==> src/rtl/mem_port_arbiter.sv <==
// mem_port_arbiter: arbitrates the fetch and load/store requesters onto the single memory port
module mem_port_arbiter #(
    parameter bit          FIXED_PRIO = 1'b0,
    parameter int unsigned TIMEOUT    = 255
) (
    input  logic        clk,
    input  logic        rst,
    input  logic        req0,
    input  logic [31:0] addr0,
    input  logic [31:0] wdata0,
    input  logic        we0,
    input  logic        req1,
    input  logic [31:0] addr1,
    input  logic [31:0] wdata1,
    input  logic        we1,
    input  logic        mem_ready,
    input  logic [31:0] mem_rdata,
    output logic        mem_valid,
    output logic [31:0] mem_addr,
    output logic [31:0] mem_wdata,
    output logic        mem_we,
    output logic        mux_sel,
    output logic [1:0]  grant,
    output logic        done0,
    output logic        done1,
    output logic [31:0] rdata,
    output logic        err
);
    typedef enum logic [1:0] {IDLE, BUSY, DONE} state_t;
    state_t      state, next_state;
    logic        last_grant, pick, any_req, timeout_hit;
    logic [15:0] cnt;
    always_comb begin
        any_req     = req0 | req1;
        pick        = (req0 & req1) ? (FIXED_PRIO ? 1'b0 : ~last_grant) : ~req0;
        timeout_hit = cnt == 16'(TIMEOUT - 1);
        next_state  = state == IDLE ? (any_req ? BUSY : IDLE) :
                      state == BUSY ? ((mem_ready | timeout_hit) ? DONE : BUSY) : IDLE;
    end
    assign mem_valid = state == BUSY;
    assign mem_addr  = mux_sel ? addr1 : addr0;
    assign mem_wdata = mux_sel ? wdata1 : wdata0;
    assign mem_we    = mem_valid & (mux_sel ? we1 : we0);
    assign done0     = (state == DONE) & ~mux_sel;
    assign done1     = (state == DONE) & mux_sel;
    always_ff @(posedge clk) begin
        if (rst) begin
            state      <= IDLE;
            mux_sel    <= 1'b0;
            grant      <= 2'b00;
            last_grant <= 1'b1;
            cnt        <= '0;
            rdata      <= '0;
            err        <= 1'b0;
        end else begin
            state <= next_state;
            if (state == IDLE && any_req) begin
                mux_sel    <= pick;
                grant      <= {pick, ~pick};
                last_grant <= pick;
                cnt        <= '0;
            end
            if (state == BUSY) begin
                if (mem_ready) begin
                    rdata <= mem_rdata;
                    err   <= 1'b0;
                end else if (timeout_hit) begin
                    err <= 1'b1;
                end else begin
                    cnt <= cnt + 16'd1;
                end
            end
            if (state == DONE) grant <= 2'b00;
        end
    end
endmodule

==> config.mk <==
export PLATFORM = ihp-sg13g2
export DESIGN_NAME = mem_port_arbiter
export DESIGN_NICKNAME = d
export VERILOG_FILES = /design/src/rtl/mem_port_arbiter.sv
export SDC_FILE = /design/constraint.sdc
export NUM_CORES = 1
export LEC_CHECK = 0
export BUFFER_PORTS_ARGS = -buffer_cell sg13g2_buf_1
export CORE_UTILIZATION = 43
export DETAILED_ROUTE_END_ITERATION = 12
export HOLD_SLACK_MARGIN = 0.08
export PLACE_DENSITY = 0.93
export SYNTH_ARGS = -nofsm -noshare
export SYNTH_HDL_FRONTEND = slang
export SYNTH_SLANG_ARGS = --single-unit
==> constraint.sdc <==
create_clock -name clk -period 1.4 [get_ports clk]
set_input_delay 0.14 -clock clk [delete_from_list [all_inputs] [get_ports clk]]
set_output_delay 0.14 -clock clk [all_outputs]
set_load 0.03 [all_outputs]
==> ihp-sg13g2_excerpts/config.mk <==
# Excerpt of ihp-sg13g2/config.mk
# A value set with ?= is a default, which the design's own settings replace.
export DONT_USE_CELLS += \
sg13g2_lgcp_1 \
sg13g2_sighold \
sg13g2_slgcp_1 \
sg13g2_dfrbp_2
export IO_PLACER_V ?= Metal2
export IO_PLACER_H ?= Metal3
export MIN_ROUTING_LAYER    ?= Metal2
export MAX_ROUTING_LAYER    ?= Metal5
==> ihp-sg13g2_excerpts/tech.lef <==
# Excerpt of ihp-sg13g2/lef/sg13g2_tech.lef
LAYER Metal1
  TYPE ROUTING ;
  DIRECTION HORIZONTAL ;
  PITCH 0.42 ;
  WIDTH 0.16 ;
END Metal1
LAYER Metal2
  TYPE ROUTING ;
  DIRECTION VERTICAL ;
  PITCH 0.48 ;
  WIDTH 0.20 ;
END Metal2
LAYER Metal3
  TYPE ROUTING ;
  DIRECTION HORIZONTAL ;
  PITCH 0.42 ;
  WIDTH 0.20 ;
END Metal3
LAYER Metal4
  TYPE ROUTING ;
  DIRECTION VERTICAL ;
  PITCH 0.48 ;
  WIDTH 0.20 ;
END Metal4
LAYER Metal5
  TYPE ROUTING ;
  DIRECTION HORIZONTAL ;
  PITCH 0.42 ;
  WIDTH 0.20 ;
END Metal5
# Excerpt of ihp-sg13g2/lef/sg13g2_stdcell.lef
SITE CoreSite
  CLASS CORE ;
  SIZE 0.48 BY 3.78 ;
END CoreSite
==> ihp-sg13g2_excerpts/setRC.tcl <==
# Excerpt of ihp-sg13g2/setRC.tcl
# kohm/um and pF/um, for estimates until the routed wires are extracted.
set_layer_rc -layer Metal2 -resistance 2.53519E-03 -capacitance 1.69121E-04
set_layer_rc -layer Metal3 -resistance 1.54329E-03 -capacitance 1.82832E-04
set_layer_rc -layer Metal4 -resistance 6.31424E-04 -capacitance 1.66454E-04
set_layer_rc -layer Metal5 -resistance 6.84051E-04 -capacitance 8.57431E-05
set_wire_rc -signal -resistance 2.07259E-03 -capacitance 1.73072E-04
set_wire_rc -clock -resistance 2.48603E-03 -capacitance 1.44812E-04
==> ihp-sg13g2_excerpts/cells.lib <==
/* An excerpt, not the whole library; the values are those that the flow read. It holds, for a
   selection of cell families, the type with the most instances after synthesis of the first run. It
   also covers part of the worst setup path after layout of the first run. Delay tables are given
   for some arcs of that path, cut to the rows and columns near its slews and loads. Where several
   tables fit an arc's edges, the slowest sets its delay; tables that set no delay on this path are
   left out. The other tables are samples, cut to their first index points. Everything else is left
   out. */
/* ihp-sg13g2/lib/sg13g2_stdcell_typ_1p20V_25C.lib */
library (sg13g2_stdcell_typ_1p20V_25C) {
  delay_model : table_lookup;
  capacitive_load_unit (1,pf);
  leakage_power_unit : "1pW";
  time_unit : "1ns";
  voltage_unit : "1V";
  nom_temperature : 25;
  nom_voltage : 1.2;
  operating_conditions (sg13g2_stdcell_typ_1p20V_25C) {
    process : 1;
    temperature : 25;
    voltage : 1.2;
  }
  lu_table_template (TIMING_DELAY_7x7ds1) {
    variable_1 : input_net_transition;
    variable_2 : total_output_net_capacitance;
  }
  power_lut_template (passive_POWER_7x1ds1) {
    variable_1 : input_transition_time;
  }
  cell (sg13g2_buf_1) {
    area : 7.2576;
    pin (X) {
      direction : "output";
      function : "A";
      timing () {
        related_pin : "A";
        timing_sense : positive_unate;
        timing_type : combinational;
        cell_fall (TIMING_DELAY_7x7ds1) {
          index_1 ("0.0186, 0.0966");
          index_2 ("0.039, 0.0648, 0.108");
          values ( \
            "0.142774, 0.200168, 0.296146", \
            "0.177085, 0.234525, 0.330515" \
          );
        }
      }
    }
    pin (A) {
      direction : "input";
      capacitance : 0.00226339;
      rise_capacitance : 0.00229273;
      fall_capacitance : 0.00223405;
    }
  }
  cell (sg13g2_buf_8) {
    area : 23.5872;
    pin (X) {
      direction : "output";
      function : "A";
      timing () {
        related_pin : "A";
        timing_sense : positive_unate;
        timing_type : combinational;
        cell_rise (TIMING_DELAY_7x7ds1) {
          index_1 ("0.0186, 0.0966, 0.174");
          index_2 ("0.001, 0.1872, 0.312");
          values ( \
            "0.0558704, 0.128711, 0.172578", \
            "0.0936785, 0.167695, 0.211413", \
            "0.118276, 0.194256, 0.23788" \
          );
        }
      }
    }
    pin (A) {
      direction : "input";
      capacitance : 0.00856578;
      rise_capacitance : 0.00870885;
      fall_capacitance : 0.00842272;
    }
  }
  cell (sg13g2_dfrbpq_1) {
    area : 48.9888;
    cell_leakage_power : 510.516;
    pin (Q) {
      direction : "output";
      function : "IQ";
    }
    pin (CLK) {
      direction : "input";
      capacitance : 0.00276968;
      rise_capacitance : 0.00296935;
      fall_capacitance : 0.00253673;
      internal_power () {
        rise_power (passive_POWER_7x1ds1) {
          index_1 ("0.0186, 0.0966, 0.174");
          values ( \
            "0.0110468, 0.0106605, 0.0106869" \
          );
        }
      }
    }
    pin (D) {
      direction : "input";
      capacitance : 0.00141962;
      rise_capacitance : 0.00140953;
      fall_capacitance : 0.00142972;
    }
    pin (RESET_B) {
      direction : "input";
      capacitance : 0.00508666;
      rise_capacitance : 0.00509659;
      fall_capacitance : 0.00507838;
    }
    ff (IQ,IQN) {
      clear : "RESET_B'";
      clocked_on : "CLK";
      next_state : "D";
    }
  }
  cell (sg13g2_dfrbpq_2) {
    area : 50.8032;
    pin (Q) {
      direction : "output";
      function : "IQ";
      timing () {
        related_pin : "CLK";
        timing_sense : non_unate;
        timing_type : rising_edge;
        cell_rise (TIMING_DELAY_7x7ds1) {
          index_1 ("0.0186, 0.0966");
          index_2 ("0.0468, 0.078, 0.1296");
          values ( \
            "0.239245, 0.282804, 0.354412", \
            "0.276785, 0.320311, 0.392013" \
          );
        }
      }
    }
    pin (CLK) {
      direction : "input";
      capacitance : 0.00277906;
      rise_capacitance : 0.00297907;
      fall_capacitance : 0.00254571;
    }
    pin (D) {
      direction : "input";
      capacitance : 0.00142328;
      rise_capacitance : 0.00141333;
      fall_capacitance : 0.00143324;
    }
    pin (RESET_B) {
      direction : "input";
      capacitance : 0.00513072;
      rise_capacitance : 0.00514108;
      fall_capacitance : 0.00512209;
    }
    ff (IQ,IQN) {
      clear : "RESET_B'";
      clocked_on : "CLK";
      next_state : "D";
    }
  }
  cell (sg13g2_mux2_1) {
    area : 18.144;
    cell_leakage_power : 246.339;
    pin (X) {
      direction : "output";
      function : "(!S*A0)+(S*A1)";
      timing () {
        related_pin : "S";
        timing_sense : negative_unate;
        timing_type : combinational;
        when : "(A0 * !A1)";
        cell_fall (TIMING_DELAY_7x7ds1) {
          index_1 ("0.0966, 0.174");
          index_2 ("0.001, 0.0234");
          values ( \
            "0.171992, 0.237997", \
            "0.193266, 0.259153" \
          );
        }
      }
    }
    pin (A0) {
      direction : "input";
      capacitance : 0.00278055;
      rise_capacitance : 0.00282301;
      fall_capacitance : 0.00273808;
    }
    pin (A1) {
      direction : "input";
      capacitance : 0.00288461;
      rise_capacitance : 0.0029269;
      fall_capacitance : 0.00284232;
    }
    pin (S) {
      direction : "input";
      capacitance : 0.00505031;
      rise_capacitance : 0.00509659;
      fall_capacitance : 0.00500403;
    }
  }
  cell (sg13g2_nand2_1) {
    area : 7.2576;
    cell_leakage_power : 81.2456;
    pin (Y) {
      direction : "output";
      function : "!(A*B)";
    }
    pin (A) {
      direction : "input";
      capacitance : 0.00288593;
      rise_capacitance : 0.00292764;
      fall_capacitance : 0.00284422;
    }
    pin (B) {
      direction : "input";
      capacitance : 0.00297812;
      rise_capacitance : 0.00309603;
      fall_capacitance : 0.0028602;
    }
  }
}
Word-level counts from Yosys, hierarchy flattened
Cells that the tools add are included.
{"block": "word_totals", "regBits": 55, "inputBits": 167, "word_cells": 41}
{"block": "classes", "add_sub_neg": 1, "n_eq_ne": 3, "muxes": 14, "bitwise": 10, "reduce_logical": 6}
{"operator": "2-to-1 mux 16 bit", "n": 4}
{"operator": "2-to-1 mux 32 bit", "n": 2}
{"operator": "adder 16 x 1 -> 16 bit (second input constant)", "n": 1}
{"operator": "equality test 16 x 8 -> 1 bit (second input constant)", "n": 1}
{"operator": "2-to-1 mux 2 bit", "n": 3}
{"operator": "2-to-1 mux 1 bit", "n": 5}
{"operator": "AND 1 bit", "n": 4}
{"operator": "NOT 1 bit", "n": 4}
{"operator": "AND reduction 2 bit", "n": 2}
{"operator": "equality test 2 x 1 -> 1 bit (second input constant)", "n": 1}
{"operator": "equality test 2 bit (second input constant)", "n": 1}
{"operator": "logical NOT 2 bit", "n": 1}
{"operator": "OR 1 bit", "n": 2}
{"operator": "nonzero test 2 bit", "n": 1}
{"operator": "OR reduction 2 bit", "n": 1}
{"operator": "logical AND 1 bit", "n": 1}

Depth between registers and ports, before layout
Gate-level depths: netlist of the first run.
{"block": "logic_depth", "word_depth": 6, "mapped_depth": 7, "mapped_depth_nobuf": 6}

Worst setup path before layout of the first run
No wires, ideal clock.
{"block": "synth_timing", "kind": "reg-to-output", "start": "register mux_sel", "end": "output mem_we", "arrival_time_ps": 1106, "required_ps": 1260, "path_slack_ps": 154, "stages_incl_launch_ff": 6, "path_buffers": 3, "path_cell_list": "dfrbpq_1 -> buf_1 -> buf_1 -> buf_1 -> nand2_1 -> a21oi_1"}
{"block": "synth_between", "elab_chain_len": 2}
{"element": "start: declaration", "line": "22", "rtl": "output logic mux_sel,"}
{"element": "start signal: assignment", "line": "58", "rtl": "mux_sel <= pick;"}
{"element": "2-to-1 mux 1 bit", "line": "43", "rtl": "assign mem_we = mem_valid & (mux_sel ? we1 : we0);"}
{"element": "AND 1 bit", "line": "43"}
{"element": "end: declaration", "line": "21", "rtl": "output logic mem_we,"}
Every way passes these cells.

Final worst setup path of the first run
{"block": "layout_timing", "start": "register mux_sel", "end": "output mem_wdata[26]"}
{"block": "layout_between", "elab_chain_len": 1}
{"element": "2-to-1 mux 32 bit", "line": "42", "rtl": "assign mem_wdata = mux_sel ? wdata1 : wdata0;"}
{"element": "end: declaration", "line": "20", "rtl": "output logic [31:0] mem_wdata,"}
Every way passes these cells.

The excerpt's cells in the synthesized netlist of the first run
{"cell_type": "nand2_1", "n": 79, "area_um2": 573.4}
{"cell_type": "mux2_1", "n": 69, "area_um2": 1251.9}
{"cell_type": "dfrbpq_1", "n": 55, "area_um2": 2694.4}
{"cell_type": "buf_1", "n": 24, "area_um2": 174.2}
{"cell_type": "other types (21)", "n": 137, "area_um2": 1333.5}
{"cell_type": "all cells", "n": 364, "area_um2": 6027.4}

Slew, load and delay along the final worst setup path of the first run
With extracted wires. A load is pins plus wire; the timer also models wire resistance, so a delay can differ from the table's value at that load.
{"block": "layout_launch", "kind": "reg-to-output", "launch_clock_arrival_ns": 0.2271}
{"cell_type": "dfrbpq_2", "pins": "CLK -> Q", "edge_in_out": "rise -> rise", "wire_delay_in_ns": 0.0000, "in_slew_ns": 0.0480, "load_pF": 0.0496, "arc_delay_ns": 0.2565, "t_out_ns": 0.4836}
{"cell_type": "buf_8", "pins": "A -> X", "edge_in_out": "rise -> rise", "wire_delay_in_ns": 0.0007, "in_slew_ns": 0.1078, "load_pF": 0.0357, "arc_delay_ns": 0.1109, "t_out_ns": 0.5952}
{"cell_type": "buf_1", "pins": "A -> X", "edge_in_out": "rise -> rise", "wire_delay_in_ns": 0.0004, "in_slew_ns": 0.0340, "load_pF": 0.0117, "arc_delay_ns": 0.0876, "t_out_ns": 0.6832}
{"cell_type": "buf_2", "pins": "A -> X", "edge_in_out": "rise -> rise", "wire_delay_in_ns": 0.0001, "in_slew_ns": 0.0561, "load_pF": 0.0484, "arc_delay_ns": 0.1468, "t_out_ns": 0.8300}
{"cell_type": "mux2_1", "pins": "S -> X", "edge_in_out": "rise -> fall", "wire_delay_in_ns": 0.0003, "in_slew_ns": 0.1052, "load_pF": 0.0034, "arc_delay_ns": 0.1815, "t_out_ns": 1.0118}
{"cell_type": "buf_1", "pins": "A -> X", "edge_in_out": "fall -> fall", "wire_delay_in_ns": 0.0000, "in_slew_ns": 0.0359, "load_pF": 0.0391, "arc_delay_ns": 0.1501, "t_out_ns": 1.1620}
{"block": "layout_path_end", "arrival_time_ns": 1.1628, "required_ns": 1.2600, "path_slack_ns": 0.0972}

==> flow_metrics.env, run 1 <==
export IMPL_status="finished, final reports clean"
export IMPL_synth_cell_types=25
export IMPL_core_mm2=0.0134
export IMPL_ys_flop_type="dfrbpq_1"
export IMPL_drive_gt1_share_pct=2.83
export IMPL_worstMarginPinSlew_ns=0.323
export IMPL_core_rowCount=30
export IMPL_rsz0062_at_grt="false"
export IMPL_max_vdd_ir_drop_v=0.00544
export IMPL_routed_wl_um=23700
export IMPL_cp_required_ns=1.26
export IMPL_die_width_um=153
export IMPL_drv_fanout=0
export IMPL_avgSynthCellArea_um2=16.6
export IMPL_worstPathArrival_ns=1.16
export IMPL_ys_ff_latch=55
export IMPL_min_delay_start="mem_rdata[24]"
export IMPL_area_growth_pct=51.2
export IMPL_power_density_mw_per_mm2=400
export IMPL_synth_area_mm2=0.00603
export IMPL_grt_max_degree=9
export IMPL_taps=0
export IMPL_start_kind="flip-flop"
export IMPL_slew_headroom_pct=87.1
export IMPL_antenna_found_initial=0
export IMPL_vias=4263
export IMPL_period_minus_slack_ns=1.30
export IMPL_crit_path_cell_trace="buf_8 -> buf_1 -> buf_2 -> mux2_1 -> buf_1"
export IMPL_drc=0
export IMPL_grt_pass1_vias=3885
export IMPL_cp_max_fo=8
export IMPL_netlist_top_cells_area="dfrbpq_1 (45%), mux2_1 (21%), nand2_1 (9.5%)"
export IMPL_n_fill_cell=630
export IMPL_p_leak_nw=326
export IMPL_post_dp_hpwl_um=18800
export IMPL_final_util_pct=68.1
export IMPL_first_iter_violations=282
export IMPL_initial_core_util_pct=45.0
export IMPL_path_clk_slew_ns=0.05
export IMPL_hold_viol_final=0
export IMPL_cts_htree_levels=3
export IMPL_maxCapViolCount=0
export IMPL_grt_overflow=0
export IMPL_tns_ns=0
export IMPL_diodes=0
export IMPL_cts_tree="done"
export IMPL_crit_start="mux_sel$_SDFFE_PP0P_"
export IMPL_path_class="flip-flop to output port"
export IMPL_end_kind="output port"
export IMPL_grt_usage_pct=12.7
export IMPL_place_congestion=0.672
export IMPL_setup_viol=0
export IMPL_grt_pass1_wl_um=32500
export IMPL_synth_seq_area_share_pct=44.7
export IMPL_fin_skew_ns=0.00727
export IMPL_numCtsBuffers=9
export IMPL_slew_viol_final=0
export IMPL_clockBufferDepth=2
export IMPL_layout_commonest_cell="buf_1"
export IMPL_yosysWarnings=1
export IMPL_fin_cells=743
export IMPL_synthCells=364
export IMPL_synth_top_area_share_pct=44.7
export IMPL_max_stage_delay_ns=0.26
export IMPL_die_area_mm2=0.0235
export IMPL_fp_dieH_um=153
export IMPL_vias_per_cell=5.74
export IMPL_fin_nets=911
export IMPL_drtPass1Iterations=5
export IMPL_r2r_end="rdata[10]$_SDFFE_PP0P_"
export IMPL_hp_class="input port to flip-flop"
export IMPL_fmax_mhz=768
export IMPL_r2r_slack_ns=0.12
export IMPL_design_portCount=271
export IMPL_dp_cells=705
export IMPL_clock_root_buffer="buf_4"
export IMPL_clock_sinks=55
export IMPL_antenna_left=0
export IMPL_reg2reg_depth=7
export IMPL_mostFrequentLayoutCells="buf_1 (309), nand2_1 (79), mux2_1 (69), tiehi (55), dfrbpq_1 (54)"
export IMPL_insertion_delay_ns=0.24
export IMPL_regToRegStartpoint="state[1]$_SDFF_PP0_"
export IMPL_crit_path_top_delay_cell="dfrbpq_2"
export IMPL_yosysTopAreaCell="dfrbpq_1"
export IMPL_port_buffers=270
export IMPL_finalCritPeriodShare_pct=93.1
export IMPL_avgRoutedWirePerCell_um=31.9
export IMPL_cp_endpoint="mem_wdata[26]"
export IMPL_cp_common_cell="buf_1"
cell usage after synthesis (3+ instances only):
cell      count
and2_1        3
or2_1         6
nand3_1      15
dfrbpq_1     55
nand3b_1      3
nand2b_1      8
a21oi_2       3
nor2b_1       6
inv_1         8
a221oi_1      7
nor2_1       10
nor4_2        3
mux2_1       69
nand2_1      79
buf_1        24
nand4_1       5
nor3_1        3
a21oi_1      47
per-stage QoR:
step	setup slack, ns	hold WS [ns]	cell area [µm²]	total power (W)
after floorplan	0.154	0.246	6420	0.00272
final	0.0972	0.0859	9120	0.00365
after global placement	0.174	0.282	8530	0.00300
after CTS	0.0208	0.0803	9000	0.00361
after detailed placement	0.102	0.286	8530	0.00302
after global routing	0.0266	0.0859	9120	0.00377
power by group:
part	switching, W	internal (W)	total [W]
Combinational	0.000514	0.000344	0.000858
Sequential	0.0000238	0.00218	0.00221
Clock	0.000343	0.000240	0.000583
Total	0.000881	0.00277	0.00365
sequential cells by signal, summed over array words and instances (netlist names):
signal      count
grant           2
state           2
cnt            16
err             1
last_grant      1
rdata          32
mux_sel         1
area by class of cell:
type | instances | area, µm² | area share, %
clock buffer | 9 | 131 | 1.43
clock inverter | 1 | 5.44 | 0.0597
inverter | 8 | 43.5 | 0.478
multi-input combinational | 275 | 3100 | 34.0
sequential | 55 | 2700 | 29.6
tie | 55 | 399 | 4.38
timing repair buffer | 340 | 2740 | 30.1
routing by layer:
layer / wire length, µm / GRT usage [%] / vias to the layer above / part of all wire (%)
Metal1: - / - / 2017 / -
Metal2: 11100 / 32.2 / 1922 / 47
Metal3: 10100 / 18.1 / 319 / 43
Metal4: 2550 / 2.32 / 5 / 11
Metal5: 18 / 0.0602 / - / 0.076
cells by family after synthesis:
| family | after synthesis | synth area share, % |
|---|---|---|
| AO/OA/AOI/OAI | 60 | 10.1 |
| buffers and inverters | 33 | 3.76 |
| flip-flops | 55 | 44.7 |
| multiplexers | 69 | 20.8 |
| other | 1 | 0.120 |
| AND/OR/NAND/NOR | 146 | 20.6 |
critical path: cells and delay by family (launching register included):
family	cells	cell delay, ns
buffers and inverters	4	0.50
DFF	1	0.26
muxes	1	0.18
worst min path at each step:
stage / to / slack, ns / cells past startpoint
final: rdata[24]$_SDFFE_PP0P_ / 0.09 / 3
after global placement: rdata[17]$_SDFFE_PP0P_ / 0.28 / 2
after floorplan: rdata[0]$_SDFFE_PP0P_ / 0.25 / 2
after global routing: rdata[14]$_SDFFE_PP0P_ / 0.09 / 3
after detailed placement: grant[0]$_SDFFE_PP0P_ / 0.29 / 2
after CTS: rdata[17]$_SDFFE_PP0P_ / 0.08 / 3
timing repair:
action,4_1_cts,5_1_grt
resized for setup,1,2
setup buffers,0,2
endpoints found under the hold margin,20,6
setup endpoints to repair,8,27
pin swaps,0,2
hold buffers,20,6
Note: power is estimated with default switching activity, not from simulation.
==> inputs of run 2 (changes only) <==
- CORE_UTILIZATION: 43 -> 44
- CTS_BUF_LIST: not set -> sg13g2_buf_8
- HOLD_SLACK_MARGIN: 0.08 -> 0.05
- PLACE_DENSITY: 0.93 -> 0.88
==> flow_metrics.env, run 2 (synthesized netlist as in run 1, its figures left out) <==
export IMPL_fmax_mhz=767
export IMPL_end_kind="output port"
export IMPL_place_congestion=0.744
export IMPL_max_vdd_ir_drop_v=0.00915
export IMPL_finalCritPeriodShare_pct=93.1
export IMPL_wl_metal2_um=10300
export IMPL_post_dp_hpwl_um=18900
export IMPL_initial_core_util_pct=45.6
export IMPL_clockBufferDepth=2
export IMPL_crit_buf_inv=3
export IMPL_antenna_found_initial=0
export IMPL_area_growth_pct=46.1
export IMPL_max_stage_delay_ns=0.27
export IMPL_insertion_delay_ns=0.17
export IMPL_power_w=0.00386
export IMPL_hp_class="input port to flip-flop"
export IMPL_die_width_um=152
export IMPL_multi_input_area_mm2=0.00310
export IMPL_grt_usage_pct=12.1
export IMPL_path_class="flip-flop to output port"
export IMPL_cp_required_ns=1.26
export IMPL_first_iter_violations=253
export IMPL_vias=3927
export IMPL_setup_viol=0
export IMPL_grt_max_degree=9
export IMPL_slew_viol_final=0
export IMPL_largest_register="rdata"
export IMPL_drive_gt1_share_pct=3.04
export IMPL_drc=0
export IMPL_port_buffers=270
export IMPL_routed_wl_um=21200
export IMPL_rsz0062_at_grt="false"
export IMPL_antenna_left=0
export IMPL_tns_ns=0
export IMPL_regToRegStartpoint="state[0]$_SDFF_PP0_"
export IMPL_cp_max_fo=8
export IMPL_place_area_mm2=0.00855
export IMPL_die_area_mm2=0.0231
export IMPL_status="finished, final reports clean"
export IMPL_grt_pass1_vias=3694
export IMPL_diodes=0
export IMPL_drv_fanout=0
export IMPL_mostFrequentLayoutCells="buf_1 (313), nand2_1 (79), mux2_1 (69), dfrbpq_1 (55), tiehi (55)"
export IMPL_layout_commonest_cell="buf_1"
export IMPL_period_minus_slack_ns=1.30
export IMPL_largest_reg_flops=32
export IMPL_worstMarginPinSlew_ns=0.328
export IMPL_wl_metal3_um=9650
export IMPL_min_delay_start="mem_rdata[30]"
export IMPL_cts_hold_buffers=0
export IMPL_start_kind="flip-flop"
export IMPL_clock_sinks=55
export IMPL_power_density_mw_per_mm2=438
export IMPL_fp_dieH_um=152
export IMPL_clock_root_buffer="buf_8"
export IMPL_core_mm2=0.0132
export IMPL_crit_path_top_delay_cell="dfrbpq_1"
export IMPL_p_leak_nw=323
export IMPL_taps=0
export IMPL_worstPathArrival_ns=1.16
export IMPL_grt_overflow=0
export IMPL_numCtsBuffers=9
export IMPL_seqCellArea_mm2=0.00269
export IMPL_critPathTopFamily="buffers and inverters"
export IMPL_vias_per_cell=5.43
export IMPL_path_clk_slew_ns=0.03
export IMPL_n_fill_cell=668
export IMPL_slew_headroom_pct=86.9
export IMPL_hold_viol_final=0
export IMPL_grt_pass1_wl_um=30600
export IMPL_final_util_pct=66.6
export IMPL_reg_top3="rdata: 32 flops, cnt: 16 flops"
export IMPL_design_portCount=271
export IMPL_cts_htree_levels=3
export IMPL_fin_nets=891
export IMPL_fin_skew_ns=0.00308
export IMPL_avgRoutedWirePerCell_um=29.4
export IMPL_crit_path_cell_trace="buf_1 -> buf_1 -> mux2_1 -> buf_1"
export IMPL_final_cell_area_mm2=0.00880
export IMPL_hold_ws_ns=0.128
export IMPL_maxCapViolCount=0
export IMPL_core_rowCount=30
export IMPL_crit_start="mux_sel$_SDFFE_PP0P_"
export IMPL_drtPass1Iterations=4
export IMPL_cp_common_cell="buf_1"
export IMPL_wl_metal4_um=1250
export IMPL_cts_tree="done"
## run 2: cell types whose count changed in the layout (fill, tap and decap cells not counted)
| cell | previous run | this run |
|---|---|---|
| buf_1 | 309 | 313 |
| buf_2 | 3 | 6 |
| buf_4 | 9 | 0 |
| buf_8 | 2 | 10 |
| dfrbpq_1 | 54 | 55 |
| dfrbpq_2 | 1 | 0 |
| dlygate4sd3_1 | 26 | 0 |
## run 2: path summary, 6_finish.rpt
check	end	slack, ns	cells after the start
worst max register to register	cnt[3]$_SDFF_PP0_	0.14	5
worst min register to register	grant[0]$_SDFFE_PP0P_	0.29	2
worst min-delay path	rdata[30]$_SDFFE_PP0P_	0.13	3
worst max-delay path	mem_addr[6]	0.1	4
## run 2: through the flow
stage          worst slack, ns  std cells
2_1_floorplan            0.154        418
3_3_place_gp             0.157        709
3_5_place_dp            0.0581        709
4_1_cts                 0.0131        719
5_1_grt                 0.0159        723
6_report                0.0967        723
## run 2: cell type report
class | instances | area share (%)
clock buffer | 9 | 2.41
multi-input combinational | 275 | 35.2
sequential | 55 | 30.6
tie | 55 | 4.53
clock inverter | 1 | 0.0618
inverter | 8 | 0.495
timing repair buffer | 320 | 26.7
## run 2: worst reg2reg max path, delay by kind of cell (launching register included)
| kind | cells | stage delay [ns] |
|---|---|---|
| compound gates | 3 | 0.61 |
| buf+inv | 1 | 0.17 |
| flops | 1 | 0.21 |
| simple gates | 1 | 0.15 |
## run 2: power by group
part,switching (W),internal (W)
combinational,0.000491,0.000305
sequential,0.0000211,0.00220
clock,0.000367,0.000475
total,0.000879,0.00298
## run 2: metal layers
metal / global-route usage, % / up-vias / share of wire (%)
Metal5: 0 / - / 0
Metal4: 0.766 / 0 / 5.9
Metal3: 18.5 / 181 / 45
Metal2: 30.9 / 1768 / 49
Metal1: - / 1978 / -
## run 2: what timing repair did
action | in CTS | in global routing
setup buffers | 0 | 4
hold endpoints to repair | 0 | 0
setup endpoints to repair | 0 | 14
gates resized for setup | 0 | 1
==> inputs of run 3 (changes only) <==
==> constraint.sdc (replaced) <==
create_clock -name clk -period 1.4 [get_ports clk]
set_input_delay 0.21 -clock clk [delete_from_list [all_inputs] [get_ports clk]]
set_output_delay 0.21 -clock clk [all_outputs]
set_load 0.03 [all_outputs]
==> flow_metrics.env, run 3 (synthesized netlist as in run 1, its figures left out) <==
export IMPL_status="finished, final reports clean"
export IMPL_grt_overflow=0
export IMPL_hold_ws_ns=0.199
export IMPL_multi_input_area_mm2=0.00310
export IMPL_crit_path_cell_trace="buf_2 -> buf_2 -> mux2_1 -> buf_1"
export IMPL_wl_metal2_um=10400
export IMPL_cp_common_cell="buf_2"
export IMPL_port_buffers=270
export IMPL_clockBufferDepth=2
export IMPL_dp_slack_ns=0.102
export IMPL_numCtsBuffers=9
export IMPL_final_cell_area_mm2=0.00875
export IMPL_antenna_found_initial=0
export IMPL_routed_wl_um=20900
export IMPL_vias_per_cell=5.46
export IMPL_drv_fanout=0
export IMPL_cts_hold_buffers=0
export IMPL_grt_pass1_vias=3631
export IMPL_crit_path_top_delay_cell="dfrbpq_1"
export IMPL_cp_required_ns=1.19
export IMPL_taps=0
export IMPL_vias=3891
export IMPL_fin_skew_ns=0.00207
export IMPL_wl_metal4_um=969
export IMPL_n_fill_cell=639
export IMPL_worstPathArrival_ns=1.11
export IMPL_cts_tree="done"
export IMPL_setup_ws_ns=0.0835
export IMPL_cp_endpoint="mem_addr[2]"
export IMPL_post_dp_hpwl_um=18700
export IMPL_r2r_slack_ns=0.09
export IMPL_power_density_mw_per_mm2=440
export IMPL_grt_pass1_wl_um=30000
export IMPL_regToRegStartpoint="cnt[0]$_SDFF_PP0_"
export IMPL_die_area_mm2=0.0231
export IMPL_hp_class="input port to flip-flop"
export IMPL_avgRoutedWirePerCell_um=29.3
export IMPL_drc=0
export IMPL_cp_max_fo=8
export IMPL_largest_reg_flops=32
export IMPL_design_portCount=271
export IMPL_reg2reg_depth=6
export IMPL_tns_ns=0
export IMPL_place_area_mm2=0.00853
export IMPL_grt_usage_pct=11.9
export IMPL_clock_root_buffer="buf_8"
export IMPL_fp_dieH_um=152
export IMPL_fmax_mhz=760
export IMPL_wl_metal3_um=9580
export IMPL_end_kind="output port"
export IMPL_path_clk_slew_ns=0.03
export IMPL_insertion_delay_ns=0.17
export IMPL_first_iter_violations=244
export IMPL_die_width_um=152
export IMPL_rsz0062_at_grt="false"
export IMPL_fin_nets=881
export IMPL_maxCapViolCount=0
export IMPL_area_growth_pct=45.2
export IMPL_max_stage_delay_ns=0.25
export IMPL_slew_headroom_pct=87.7
export IMPL_start_kind="flip-flop"
export IMPL_r2r_end="cnt[11]$_SDFF_PP0_"
export IMPL_hold_viol_final=0
export IMPL_path_class="flip-flop to output port"
export IMPL_drive_gt1_share_pct=3.93
export IMPL_crit_start="mux_sel$_SDFFE_PP0P_"
export IMPL_cts_htree_levels=3
export IMPL_clock_sinks=55
export IMPL_period_minus_slack_ns=1.32
export IMPL_finalCritPeriodShare_pct=94.0
export IMPL_worstMarginPinSlew_ns=0.308
export IMPL_setup_viol=0
export IMPL_seqCellArea_mm2=0.00269
export IMPL_mostFrequentLayoutCells="buf_1 (298), nand2_1 (78), mux2_1 (69), dfrbpq_1 (55), tiehi (55)"
export IMPL_largest_register="rdata"
export IMPL_drtPass1Iterations=6
export IMPL_max_vdd_ir_drop_v=0.00885
export IMPL_diodes=0
export IMPL_reg_top3="rdata: 32 flops, cnt: 16 flops"
export IMPL_initial_core_util_pct=45.6
export IMPL_place_congestion=0.743
export IMPL_core_mm2=0.0132
export IMPL_p_leak_nw=329
export IMPL_antenna_left=0
export IMPL_grt_max_degree=9
export IMPL_core_rowCount=30
export IMPL_layout_commonest_cell="buf_1"
export IMPL_slew_viol_final=0
==> run 3: cell types whose count changed in the layout (fill, tap and decap cells not counted), sizes merged <==
cell / previous run / this run
buf: 329 / 319
==> run 3: report_power, final <==
part	internal (W)	switching, W
Sequential	0.00220	0.0000196
Combinational	0.000305	0.000493
Clock	0.000475	0.000363
Total	0.00298	0.000876
==> run 3: cell type report <==
cell class	instances	area share, %
multi-input combinational	275	35.5
sequential	55	30.8
timing repair buffer	310	26.2
tie	55	4.56
clock buffer	9	2.43
inverter	8	0.498
clock inverter	1	0.0622
==> run 3: what timing repair did <==
action,in CTS,in global routing
setup buffers,0,0
endpoints found under the setup margin,0,3
resized for setup,0,1
==> run 3: how the worst min path moves through the flow <==
| stage | start | to | slack, ns | cells after the start |
|---|---|---|---|---|
| 6_report | mem_rdata[12] | rdata[12]$_SDFFE_PP0P_ | 0.20 | 3 |
| 5_1_grt | mem_rdata[7] | rdata[7]$_SDFFE_PP0P_ | 0.19 | 3 |
| 4_1_cts | mem_rdata[12] | rdata[12]$_SDFFE_PP0P_ | 0.19 | 3 |
| 3_5_place_dp | rdata[15]$_SDFFE_PP0P_ | rdata[15]$_SDFFE_PP0P_ | 0.29 | 2 |
| 3_3_place_gp | grant[0]$_SDFFE_PP0P_ | grant[0]$_SDFFE_PP0P_ | 0.28 | 2 |
| 2_1_floorplan | cnt[15]$_SDFF_PP0_ | cnt[15]$_SDFF_PP0_ | 0.29 | 2 |
==> run 3: metal layers <==
| layer | global-route usage (%) | up-vias | share of wire (%) |
|---|---|---|---|
| Metal4 | 0.432 | 2 | 4.6 |
| Metal2 | 30.4 | 1787 | 50 |
| Metal5 | 0 | - | 0.057 |
| Metal3 | 18.2 | 144 | 46 |
| Metal1 | - | 1958 | - |
==> run 3: critical path: cells and delay by family (launching register included) <==
family | cells | cell delay, ns
DFF | 1 | 0.25
muxes | 1 | 0.21
buffers and inverters | 3 | 0.48
==> run 3: per-stage QoR <==
| stage | total power (W) | instances | util [%] |
|---|---|---|---|
| finish | 0.00385 | 713 | 66.1 |
| global route | 0.00399 | 713 | 66.1 |
| CTS | 0.00387 | 713 | 66.1 |
| detailed placement | 0.00303 | 703 | 64.5 |
| global placement | 0.00300 | 703 | 64.5 |
| floorplan | 0.00272 | 418 | - |
